<file path="src/rtl/dwt_pair_packer.sv">
// Packs a raster sample stream into {odd, even} pairs for the 9/7 lifting unit.
// Odd-length lines are closed by whole-sample symmetric extension.
module dwt_pair_packer #(
  parameter int DataWidth = 16
) (
  input  logic                   clk_i,
  input  logic                   rst_i,
  output logic                   s_ready_o,
  input  logic                   s_valid_i,
  input  logic                   s_sof_i,
  input  logic                   s_eol_i,
  input  logic [DataWidth-1:0]   s_data_i,
  input  logic                   m_ready_i,
  output logic                   m_valid_o,
  output logic                   m_sof_o,
  output logic                   m_eol_o,
  output logic [2*DataWidth-1:0] m_data_o,
  output logic                   err_o
);

  typedef enum logic {EVEN, ODD} state_t;

  state_t                 state_q, state_d;
  logic [DataWidth-1:0]   even_q, even_d;
  logic [DataWidth-1:0]   last_odd_q, last_odd_d;
  logic                   have_odd_q, have_odd_d;
  logic                   sof_q, sof_d;
  logic                   load;
  logic [2*DataWidth-1:0] pair;
  logic                   pair_sof, pair_eol;
  logic                   err_d;
  logic                   out_free, acc, odd_beat;

  assign out_free  = !m_valid_o | m_ready_i;
  assign s_ready_o = out_free;
  assign acc       = s_valid_i & out_free;
  // A sof beat in ODD restarts the frame and is handled as an even beat.
  assign odd_beat  = (state_q == ODD) & !s_sof_i;

  always_comb begin
    state_d    = state_q;
    even_d     = even_q;
    last_odd_d = last_odd_q;
    have_odd_d = have_odd_q;
    sof_d      = sof_q;
    load       = 1'b0;
    pair       = '0;
    pair_sof   = 1'b0;
    pair_eol   = 1'b0;
    err_d      = 1'b0;
    unique case (1'b1)
      acc & odd_beat: begin
        load       = 1'b1;
        pair       = {s_data_i, even_q};
        pair_sof   = sof_q;
        pair_eol   = s_eol_i;
        last_odd_d = s_data_i;
        have_odd_d = !s_eol_i;
        state_d    = EVEN;
      end
      acc & !odd_beat: begin
        err_d  = (state_q == ODD);
        even_d = s_data_i;
        sof_d  = s_sof_i;
        if (s_eol_i) begin
          load       = 1'b1;
          pair_sof   = s_sof_i;
          pair_eol   = 1'b1;
          have_odd_d = 1'b0;
          state_d    = EVEN;
          // Mirror only within the current line; a sof beat starts fresh.
          if (have_odd_q && !s_sof_i)
            pair = {last_odd_q, s_data_i};
          else
            pair = {s_data_i, s_data_i};
        end else begin
          state_d = ODD;
          if (s_sof_i)
            have_odd_d = 1'b0;
        end
      end
      default: ;
    endcase
  end

  always_ff @(posedge clk_i) begin
    if (rst_i) begin
      state_q    <= EVEN;
      even_q     <= '0;
      last_odd_q <= '0;
      have_odd_q <= 1'b0;
      sof_q      <= 1'b0;
      m_valid_o  <= 1'b0;
      m_sof_o    <= 1'b0;
      m_eol_o    <= 1'b0;
      m_data_o   <= '0;
      err_o      <= 1'b0;
    end else begin
      state_q    <= state_d;
      even_q     <= even_d;
      last_odd_q <= last_odd_d;
      have_odd_q <= have_odd_d;
      sof_q      <= sof_d;
      err_o      <= err_d;
      if (load) begin
        m_valid_o <= 1'b1;
        m_sof_o   <= pair_sof;
        m_eol_o   <= pair_eol;
        m_data_o  <= pair;
      end else if (m_ready_i) begin
        m_valid_o <= 1'b0;
      end
    end
  end

endmodule

</file>
<file path="config.mk">
export PLATFORM = ihp-sg13g2
export DESIGN_NAME = dwt_pair_packer
export DESIGN_NICKNAME = d
export VERILOG_FILES = /design/src/rtl/dwt_pair_packer.sv
export SDC_FILE = /design/constraint.sdc
export NUM_CORES = 1
export LEC_CHECK = 0
export BUFFER_PORTS_ARGS = -buffer_cell sg13g2_buf_2
export CAP_MARGIN = 10
export CORE_MARGIN = 25
export CORE_UTILIZATION = 60
export DETAILED_ROUTE_END_ITERATION = 8
export PLACE_DENSITY = 0.95
export SYNTH_ARGS = -nofsm -noshare
export SYNTH_HDL_FRONTEND = slang
export SYNTH_SLANG_ARGS = --single-unit
</file>
<file path="constraint.sdc">
create_clock -name clk_i -period 1.8 [get_ports clk_i]
set_clock_uncertainty 0.1 [all_clocks]
set_input_delay 0.36 -clock clk_i [delete_from_list [all_inputs] [get_ports clk_i]]
set_output_delay 0.36 -clock clk_i [all_outputs]
set_load 0.1 [all_outputs]
</file>
# After elaboration in Yosys (flattened, before gate mapping)
# Cells that the tools add are included.
[op_classes]
n_bitwise = 6
eq_ne = 1
reduce_logical = 9
mux = 15
[op_table]
columns = ["cell", "n"]
rows = [
  ["2-to-1 mux 32 bit", 2],
  ["one-hot mux 32 bit (2 select lines)", 1],
  ["one-hot mux 1 bit (2 select lines)", 5],
  ["2-to-1 mux 1 bit", 7],
  ["bitwise AND 1 bit", 4],
  ["zero test 1 bit", 4],
  ["nonzero test 2 bit", 2],
  ["!= test 3 bit (second input constant)", 1],
  ["AND reduction 2 bit", 1],
  ["OR reduction 2 bit", 1],
  ["logical AND 1 bit", 1],
  ["NOT 1 bit", 1],
  ["OR 1 bit", 1],
]
[totals]
out_inout_bits = 37
in_bits = 22
word_cells = 41
register_bits = 71

# Longest topological paths before layout
# Gate-level depths: netlist (run 1).
[logic_depth]
word_depth = 6
depth_mapped = 8
depth_no_buf = 5

# Worst setup path after synthesis (run 1)
# Ideal clock, no wire load.
[synth_timing]
path_kind = "register to register"
startpoint = "register m_valid_o"
endpoint = "register m_eol_o"
setup_time_ps = 125
path_slack_ps = 75
period_less_slack_ps = 1725
arrival_time_ps = 1501
path_stages_with_launch = 9
required_ps = 1575
path_buffers = 3
path_cell_list = "dfrbpq_1 > nor2b_2 > buf_8 > inv_1 > nand3_1 > buf_2 > buf_4 > a21oi_1 > nor2_1"
[synth_between]
elab_chain_len = 5
elab_cells_between_ends = 7
classes_between = "mux (2); bitwise (4); reduce/logical (1)"
[synth_lines]
columns = ["item", "line", "text"]
rows = [
  ["from (decl)", "14", "output logic m_valid_o,"],
  ["from (signal assigned)", "93", "m_valid_o <= 1'b0;"],
  ["from (signal assigned)", "106", "m_valid_o <= 1'b1;"],
  ["from (signal assigned)", "111", "m_valid_o <= 1'b0;"],
  ["zero test 1 bit (*)", "34", "assign out_free = !m_valid_o | m_ready_i;"],
  ["OR 1 bit (*)", "34", ""],
  ["via s_ready_o", "8", "output logic s_ready_o,"],
  ["bitwise AND 1 bit (*)", "36", "assign acc = s_valid_i & out_free;"],
  ["bitwise AND 1 bit, on equally long branches", "61, 52", ""],
  ["one-hot mux 1 bit (2 select lines)", "51", "unique case (1'b1)"],
  ["to (signal assigned)", "108", "m_eol_o <= pair_eol;"],
  ["to (decl)", "16", "output logic m_eol_o,"],
]
# Mark *: on every way through the listed nets, which the timed path passes. The rest lies on a longest branch.
# A chain may end at the register's enable or synchronous reset.

# Final worst setup path (run 1)
[layout_timing]
startpoint = "register m_valid_o"
endpoint = "output s_ready_o"
[layout_between]
elab_chain_len = 2
[layout_lines]
columns = ["item", "line"]
rows = [
  ["zero test 1 bit", "34"],
  ["OR 1 bit", "34"],
  ["to (decl)", "8"],
]
# Every way passes these cells.

==> flow_summary.yaml, run 1 <==
logic_synthesis:
  synth_cell_types: 26
  netlist_top_cells_count: "nand2_1 (72), dfrbpq_1 (71), a21oi_1 (53), nand3_1 (35), o21ai_1 (34)"
  synth_compound_area_share_pct: 13.3
  synth_comb_area_leader: "simple AND/OR/NAND/NOR gates"
  synth.area.top_cells: "dfrbpq_1 (56%), nand2_1 (8.4%), a21oi_1 (7.7%)"
  yosysTopAreaCell: "dfrbpq_1"
  yosysSeqAreaShare_pct: 55.8
  ys_seq_elements: 71
  synthXorXnorAreaFrac_pct: 0
  synth_top_cell_area_share_pct: 55.8
  synth_mux_area_share_pct: 0
  avgSynthCellArea_um2: 17.0
  yosysWarnings: 1
  syn_inst: 366
  synth_ff_type: "dfrbpq_1"
  synth.most_common_cell: "nand2_1"
  syn_area_mm2: 0.00623
  synth_simple_gate_area_share_pct: 25.2
clocking:
  cts.sinks: 71
  cts_tree: "done"
  postCtsSetupBuffers: 0
  postCtsHoldBufs: 0
  clockBufferDepth: 2
  cts_max_level: 4
  insertion_delay_ps: 340
  cts-resized-gates: 0
  clk_pin_slew_ps: 30
  cts_made_buffers: 17
  root_buffer: "buf_4"
drt:
  num_vias: 3150
  vias_per_cell: 5.90
  detail_route.wirelength_um: 13100
  drt_iter0_markers: 275
  routedWlPerCell_um: 24.6
  drtPass1Iterations: 5
  ant_nets: 0
  route.detailed.drc: 0
run_status:
  violations: "fanout limit"
  status: "finished with violations"
sta:
  slew_viol_final: 0
  hold_ws_ps: 128
  layout_worst_path_cycle_share_pct: 90.1
  worst_pin_slew_ps: 363
  tns_ps: 0
  slew_headroom_pct: 85.5
  max_clock_freq_mhz: 616
  finalSetupViolCount: 0
  drv_fanout: 1
  rsz0062_at_grt: "no"
  post-route-min-period_ps: 1620
  hold_viol_final: 0
global_routing:
  antenna_found_initial: 0
  grt_start_max_net_pins: 17
  grt_pass1_vias: 3043
  grt_first_pass_wirelength_um: 20800
  grt_usage_pct: 7.92
  overflow: 0
min_path:
  worstHoldStart: "s_data_i[7]"
  hp-class: "primary input to register"
layout:
  diodes: 0
  nFillCells: 399
  layout.nets: 549
  multi_input_area_mm2: 0.00240
  area.growth.synth_to_final_pct: 23.8
  ff_latch_area_mm2: 0.00348
  drive_gt1_share_pct: 17.8
floorplan:
  initial_core_util_pct: 62.6
  io_pins: 59
  taps: 0
  coreArea_mm2: 0.00995
  chipHeight_um: 152
  dieArea_mm2: 0.0231
  die_w_um: 152
  rows: 26
setup_path:
  path_max_fanout: 8
  cp-start-kind: "register"
  critPathLaunch: "m_valid_o"
  worstPathArrival_ps: 1160
  critPathKind: "register to output pin"
  crit_path_end_kind: "output pin"
  worstPathRequired_ps: 1340
  r2r_start: "state_q"
placed_design:
  routabilityCongestion: 0.481
  port_buffers: 58
  hpwl_um: 10100
power_and_ir_drop:
  leakage_nw: 192
  vdd_drop_max_mv: 5.06
  p_per_area_mw_per_mm2: 498
job:
  drv_cap: 0
[final cells by class]
| class | instances | share of cell area [%] |
|---|---|---|
| flip-flops and latches | 71 | 45.1 |
| multi-input cells | 259 | 31.1 |
| repair buffers | 101 | 11.0 |
| tie cells | 71 | 6.68 |
| clock buffers | 17 | 5.08 |
| clock inverters | 9 | 0.635 |
| inverters | 6 | 0.423 |
[logic make-up (layout without fill, tap and decap cells)]
logic type / count (synthesis) / in the layout
AOI/OAI and AO/OA: 90 / 90
buffers and inverters: 35 / 133
DFF: 71 / 71
other: 1 / 71
and+or+nand+nor: 169 / 169
[flip-flops by register name, summed over array words and instances, names as in the netlist]
| name | count |
|---|---|
| err_o | 1 |
| even_q | 16 |
| have_odd_q | 1 |
| last_odd_q | 16 |
| m_data_o | 32 |
| m_eol_o | 1 |
| m_sof_o | 1 |
| m_valid_o | 1 |
| sof_q | 1 |
| state_q | 1 |
[stage by stage]
stage,total power [mW],instance area (um^2),utilization (%),setup slack (ps),cells
finish,3.84,7710,77.5,178,534
global route,3.98,7710,77.5,67.2,534
CTS,3.85,7710,77.5,173,534
detailed placement,2.74,7270,73.1,117,508
global placement,2.72,7270,73.1,200,508
floorplan,2.62,6740,-,74.9,436
[metal layers]
| layer | up-vias | routed length (um) | GRT usage (%) |
|---|---|---|---|
| Metal1 | 1567 | - | - |
| Metal2 | 1419 | 7150 | 21.5 |
| Metal3 | 157 | 5110 | 11.0 |
| Metal4 | 7 | 795 | 0.502 |
| Metal5 | - | 60 | 0 |
[critical path, stage by stage, from the launching register on]
cell      delay (ps)
dfrbpq_1         200
nor2b_2          240
inv_1            150
buf_2            230
[report_power, final]
group | internal (mW) | switching (mW)
sequential | 2.24 | 0.0310
clock | 0.685 | 0.433
combinational | 0.110 | 0.344
[cell usage in the layout, fill, tap and decap left out]
| master | netlist | final |
|---|---|---|
| buf_2 | 7 | 61 |
| dfrbpq_1 | 71 | 71 |
| o21ai_1 | 34 | 34 |
| a22oi_1 | 1 | 1 |
| or2_1 | 1 | 1 |
| nor4_2 | 1 | 1 |
| nor2_1 | 4 | 4 |
| a221oi_1 | 1 | 1 |
| buf_1 | 15 | 39 |
| buf_8 | 5 | 16 |
| a21o_1 | 1 | 1 |
| nand2_2 | 10 | 10 |
| and3_1 | 1 | 1 |
| tiehi | 1 | 71 |
| nand2b_1 | 4 | 4 |
| nor3_1 | 3 | 3 |
| nand3b_1 | 32 | 32 |
| nand3_1 | 35 | 35 |
| buf_4 | 2 | 2 |
| a21oi_1 | 53 | 53 |
| nand2_1 | 72 | 72 |
| inv_1 | 6 | 15 |
| nor2b_1 | 1 | 1 |
| nor2_2 | 2 | 2 |
| nor2b_2 | 1 | 1 |
| nor3_2 | 2 | 2 |
[path summary, 6_finish.rpt]
path / endpoint / slack [ps] / cells after the start
worst max-delay path: s_ready_o / 180 / 3
worst min-delay path: even_q[7] / 130 / 3
worst max register to register: m_data_o[8] / 320 / 8
worst min register to register: even_q[7] / 200 / 2
Power figures use the tool's default switching activity.
==> run 2, diff against run 1 <==
--- a/config.mk
+++ b/config.mk
@@ -8,9 +8,9 @@
 export BUFFER_PORTS_ARGS = -buffer_cell sg13g2_buf_2
 export CAP_MARGIN = 10
 export CORE_MARGIN = 25
-export CORE_UTILIZATION = 60
+export CORE_UTILIZATION = 55
 export DETAILED_ROUTE_END_ITERATION = 8
-export PLACE_DENSITY = 0.95
+export PLACE_DENSITY = 0.9
 export SYNTH_ARGS = -nofsm -noshare
 export SYNTH_HDL_FRONTEND = slang
 export SYNTH_SLANG_ARGS = --single-unit
==> constraint.sdc (replaced) <==
create_clock -name clk_i -period 2.1 [get_ports clk_i]
set_clock_uncertainty 0.1 [all_clocks]
set_input_delay 0.42 -clock clk_i [delete_from_list [all_inputs] [get_ports clk_i]]
set_output_delay 0.42 -clock clk_i [all_outputs]
set_load 0.1 [all_outputs]
==> run 2 against run 1 <==
- the flow still finishes with violations (fanout limit)
- clock power decreased by 15%
- die area rose by 6.1%
- cell count decreased by 0.56%
- flip-flop and latch count unchanged
- highest routed layer is now Metal4
- sequential power fell by 14%
- clock-buffer cell count did not move
- core utilization decreased by 6.0 points
- worst hold slack better by 29 ps
- sequential share of layout area is essentially flat
==> flow_summary.yaml, run 2 (synthesis results as in run 1) <==
floorplan:
  coreArea_mm2: 0.0108
  chipHeight_um: 156
  initial_core_util_pct: 57.8
  die_w_um: 156
  io_pins: 59
  dieArea_mm2: 0.0245
  rows: 27
  taps: 0
placed_design:
  placed_cell_area_mm2: 0.00726
  routabilityCongestion: 0.497
  hpwl_um: 9740
  port_buffers: 58
  placed_cells: 505
job:
  drv_cap: 0
layout:
  largest_reg_flops: 32
  reg_top3: "m_data_o (32), even_q (16), last_odd_q (16)"
  regMostFlops: "m_data_o"
  post_layout_nonfiller_instances: 531
  multi_input_area_mm2: 0.00240
  mostFrequentLayoutCells: "nand2_1 (72), dfrbpq_1 (71), tiehi (71), buf_2 (60), a21oi_1 (53)"
  layout.nets: 546
  nFillCells: 499
  diodes: 0
  fin_area_mm2: 0.00771
  ff_latch_area_mm2: 0.00348
  drive_gt1_share_pct: 17.9
  layout_commonest_cell: "nand2_1"
  fin_util_pct: 71.5
  area.growth.synth_to_final_pct: 23.6
clocking:
  clockBufferDepth: 2
  cts_made_buffers: 17
  insertion_delay_ps: 330
  clk_pin_slew_ps: 30
  cts_tree: "done"
  postCtsSetupBuffers: 0
  cts.sinks: 71
  cts_max_level: 4
  postCtsHoldBufs: 0
  root_buffer: "buf_4"
  cts-resized-gates: 0
global_routing:
  antenna_found_initial: 0
  grt_start_max_net_pins: 17
  grtUsagemetal3_pct: 10.8
  busiest_layer: "Metal2"
  metal4_usage_pct: 0.0754
  grt_pass1_vias: 3031
  use_metal2_pct: 19.3
  grt_first_pass_wirelength_um: 19800
  grt_usage_pct: 7.29
  overflow: 0
power_and_ir_drop:
  vdd_drop_max_mv: 7.93
  finalPower_mw: 3.29
  p_per_area_mw_per_mm2: 426
  leakage_nw: 237
sta:
  post-route-min-period_ps: 1680
  slew_headroom_pct: 84.6
  hold_viol_final: 0
  drv_fanout: 1
  slew_viol_final: 0
  layout_worst_path_cycle_share_pct: 80.1
  finalSetupViolCount: 0
  rsz0062_at_grt: "no"
  tns_ps: 0
  max_clock_freq_mhz: 594
  worst_pin_slew_ps: 387
setup_path:
  worstPathArrival_ps: 1160
  r2r_cells: 6
  critPathLaunch: "m_valid_o"
  endpoint: "s_ready_o"
  critPathKind: "register to output pin"
  crit_path_end_kind: "output pin"
  cp_num_buf_inv: 2
  crit_path_max_incr_delay_ps: 240
  path_max_fanout: 8
  path_depth: 3
  r2r_end: "m_data_o[11]"
  r2r_start: "state_q"
  reg2reg_slack_ps: 580
  cp-start-kind: "register"
  worstPathRequired_ps: 1580
  path_cells: "nor2b_2 -> inv_1 -> buf_2"
  cpLargestDelayFamily: "buffers and inverters"
  slowest_stage: "nor2b_2"
drt:
  routedWlPerCell_um: 23.6
  vias_per_cell: 5.65
  ant_nets: 0
  drt_iter0_markers: 225
  num_vias: 3001
  detail_route.wirelength_um: 12600
  route.detailed.drc: 0
  drtPass1Iterations: 4
run_status:
  status: "finished with violations"
  violations: "fanout limit"
min_path:
  hp-class: "primary input to register"
[run 2: through the flow]
stage / worst slack (ps) / hold slack (ps)
3_3_place_gp: 457 / 186
2_1_floorplan: 375 / 165
4_1_cts: 422 / 148
6_report: 417 / 156
3_5_place_dp: 415 / 191
5_1_grt: 349 / 138
[run 2: area by class of cell]
class / count / area share [%]
tie cells: 71 / 6.69
inverters: 6 / 0.424
clock inverters: 9 / 0.636
repair buffers: 98 / 10.9
clock buffers: 17 / 5.09
flip-flops and latches: 71 / 45.1
multi-input cells: 259 / 31.1
[run 2: how the worst min path moves through the flow]
stage,from,endpoint,slack [ps],depth (start not counted)
after global placement,have_odd_q,have_odd_q,190,2
after floorplan,have_odd_q,have_odd_q,160,2
final,rst_i,even_q[0],160,2
after detailed placement,last_odd_q[4],last_odd_q[4],190,2
after CTS,rst_i,m_valid_o,150,2
after global routing,rst_i,even_q[0],140,2
[run 2: per-layer routing]
metal   part of all wire (%)  wire (um)
Metal3                    42       5230
Metal5                     0          0
Metal4                   2.5        314
Metal2                    56       7020
[run 2: where the power goes]
group / internal (mW) / switching, mW
Sequential: 1.92 / 0.0269
Clock: 0.586 / 0.366
Combinational: 0.0957 / 0.292
==> run 3, diff against run 2 <==
--- a/config.mk
+++ b/config.mk
@@ -8,9 +8,9 @@
 export BUFFER_PORTS_ARGS = -buffer_cell sg13g2_buf_2
 export CAP_MARGIN = 10
 export CORE_MARGIN = 25
-export CORE_UTILIZATION = 55
+export CORE_UTILIZATION = 51
 export DETAILED_ROUTE_END_ITERATION = 8
-export PLACE_DENSITY = 0.9
+export PLACE_DENSITY = 0.88
 export SYNTH_ARGS = -nofsm -noshare
 export SYNTH_HDL_FRONTEND = slang
 export SYNTH_SLANG_ARGS = --single-unit
==> constraint.sdc (replaced) <==
create_clock -name clk_i -period 1.4 [get_ports clk_i]
set_clock_uncertainty 0.1 [all_clocks]
set_input_delay 0.28 -clock clk_i [delete_from_list [all_inputs] [get_ports clk_i]]
set_output_delay 0.28 -clock clk_i [all_outputs]
set_load 0.1 [all_outputs]
==> run 3 against run 2 <==
- the run still ends with fanout limit unresolved
- core utilization down 3.6 points
- largest power group unchanged
- setup slack got worse by 310 ps
- sequential power up 50%
==> flow_summary.yaml, run 3 (synthesis results as in run 1) <==
sta:
  finalSetupViolCount: 0
  post-route-min-period_ps: 1290
  tns_ps: 0
  drv_fanout: 1
  rsz0062_at_grt: "no"
  max_clock_freq_mhz: 776
  hold_viol_final: 0
  hold_ws_ps: 40.2
  worst_pin_slew_ps: 331
  slew_viol_final: 0
  slew_headroom_pct: 86.8
  layout_worst_path_cycle_share_pct: 92.1
setup_path:
  critPathLaunch: "m_valid_o"
  critPathKind: "register to register"
  worstPathArrival_ps: 1400
  path_max_fanout: 7
  path_cells: "nor2b_2 -> buf_1 -> nor4_2 -> buf_1 -> nand2_1 -> nand3_1"
  worstPathRequired_ps: 1510
  crit_path_end_kind: "register"
  slowest_stage: "nor4_2"
  cpLargestDelayFamily: "simple AND/OR/NAND/NOR gates"
  crit_path_max_incr_delay_ps: 340
  crit_top_cell: "buf_1"
  cp-start-kind: "register"
  r2r_start: "m_valid_o"
  cp_num_buf_inv: 2
clocking:
  cts_made_buffers: 17
  clockBufferDepth: 2
  cts_max_level: 4
  root_buffer: "buf_4"
  cts.sinks: 71
  insertion_delay_ps: 330
  clk_pin_slew_ps: 40
  postCtsHoldBufs: 0
  cts_tree: "done"
floorplan:
  coreArea_mm2: 0.0116
  die_w_um: 161
  dieArea_mm2: 0.0258
  io_pins: 59
  chipHeight_um: 161
  rows: 28
  initial_core_util_pct: 53.6
  taps: 0
layout:
  area.growth.synth_to_final_pct: 26.7
  layout.nets: 560
  largest_reg_flops: 32
  regMostFlops: "m_data_o"
  layout_commonest_cell: "nand2_1"
  mostFrequentLayoutCells: "nand2_1 (72), tiehi (71), dfrbpq_1 (69), buf_2 (69), a21oi_1 (53)"
  diodes: 0
  reg_top3: "m_data_o (32), even_q (16), last_odd_q (16)"
  drive_gt1_share_pct: 19.8
placed_design:
  hpwl_um: 9900
  routabilityCongestion: 0.497
  port_buffers: 58
run_status:
  violations: "fanout limit"
  status: "finished with violations"
drt:
  num_vias: 3064
  routedLengthmetal2_um: 6780
  ant_nets: 0
  drt_iter0_markers: 267
  vias_per_cell: 5.56
  detail_route.wirelength_um: 12600
  dr_wl_metal3_um: 5120
  wl_metal4_um: 680
  routedWlPerCell_um: 22.8
  top_layer_used: "Metal5"
  drtPass1Iterations: 4
  route.detailed.drc: 0
global_routing:
  grt_usage_pct: 6.86
  grt_first_pass_wirelength_um: 20000
  overflow: 0
  grt_start_max_net_pins: 17
  grt_pass1_vias: 3014
  antenna_found_initial: 0
min_path:
  hp-class: "primary input to register"
  worstHoldStart: "s_data_i[14]"
power_and_ir_drop:
  leakage_nw: 285
  vdd_drop_max_mv: 7.47
  p_per_area_mw_per_mm2: 634
job:
  drv_cap: 0
## run 3: layout make-up
type	instances	area [um^2]
multi-input combinational	259	2400
tie	71	515
clock inverter	9	49.0
clock buffer	23	435
fill	535	3740
sequential	71	3480
timing repair buffer	112	985
inverter	6	34.5
## run 3: through the flow
stage | cell area (um^2) | util, % | instances | power [mW] | setup slack (ps)
after detailed placement | 7380 | 63.4 | 516 | 3.53 | -47.0
after global placement | 7380 | 63.4 | 516 | 3.51 | 32.3
after floorplan | 6740 | - | 436 | 3.37 | 6.67
after CTS | 7880 | 67.7 | 549 | 5.02 | 63.5
final | 7900 | 67.9 | 551 | 5.00 | 111
after global routing | 7900 | 67.9 | 551 | 5.18 | 1.93
## run 3: power breakdown
group / switching, mW / total (mW) / internal, mW
combinational: 0.438 / 0.591 / 0.153
clock: 0.566 / 1.49 / 0.928
sequential: 0.0396 / 2.92 / 2.88
## run 3: worst min-delay path, delay by kind of cell
family	cells	cell delay, ps
and+or+nand+nor	1	40
buffers and inverters	1	70
AOI/OAI and AO/OA	1	50
## run 3: layer usage
layer / up-vias / global-route usage (%)
Metal5: - / 0
Metal4: 2 / 0
Metal3: 132 / 9.96
Metal2: 1331 / 18.4
Metal1: 1599 / -
## run 3: worst paths after layout
| kind | end | slack (ps) | cells after the start |
|---|---|---|---|
| worst max-delay path | m_data_o[16] | 110 | 6 |
| worst min-delay path | even_q[14] | 40 | 3 |
| worst max register to register | m_data_o[16] | 110 | 6 |
| worst min register to register | last_odd_q[15] | 200 | 2 |
## run 3: timing repair
item / CTS / global route
resized for setup: 1 / 2
endpoints found under the hold margin: 0 / 0
endpoints found under the setup margin: 1 / 17
pin swaps: 0 / 1
setup buffers: 1 / 2
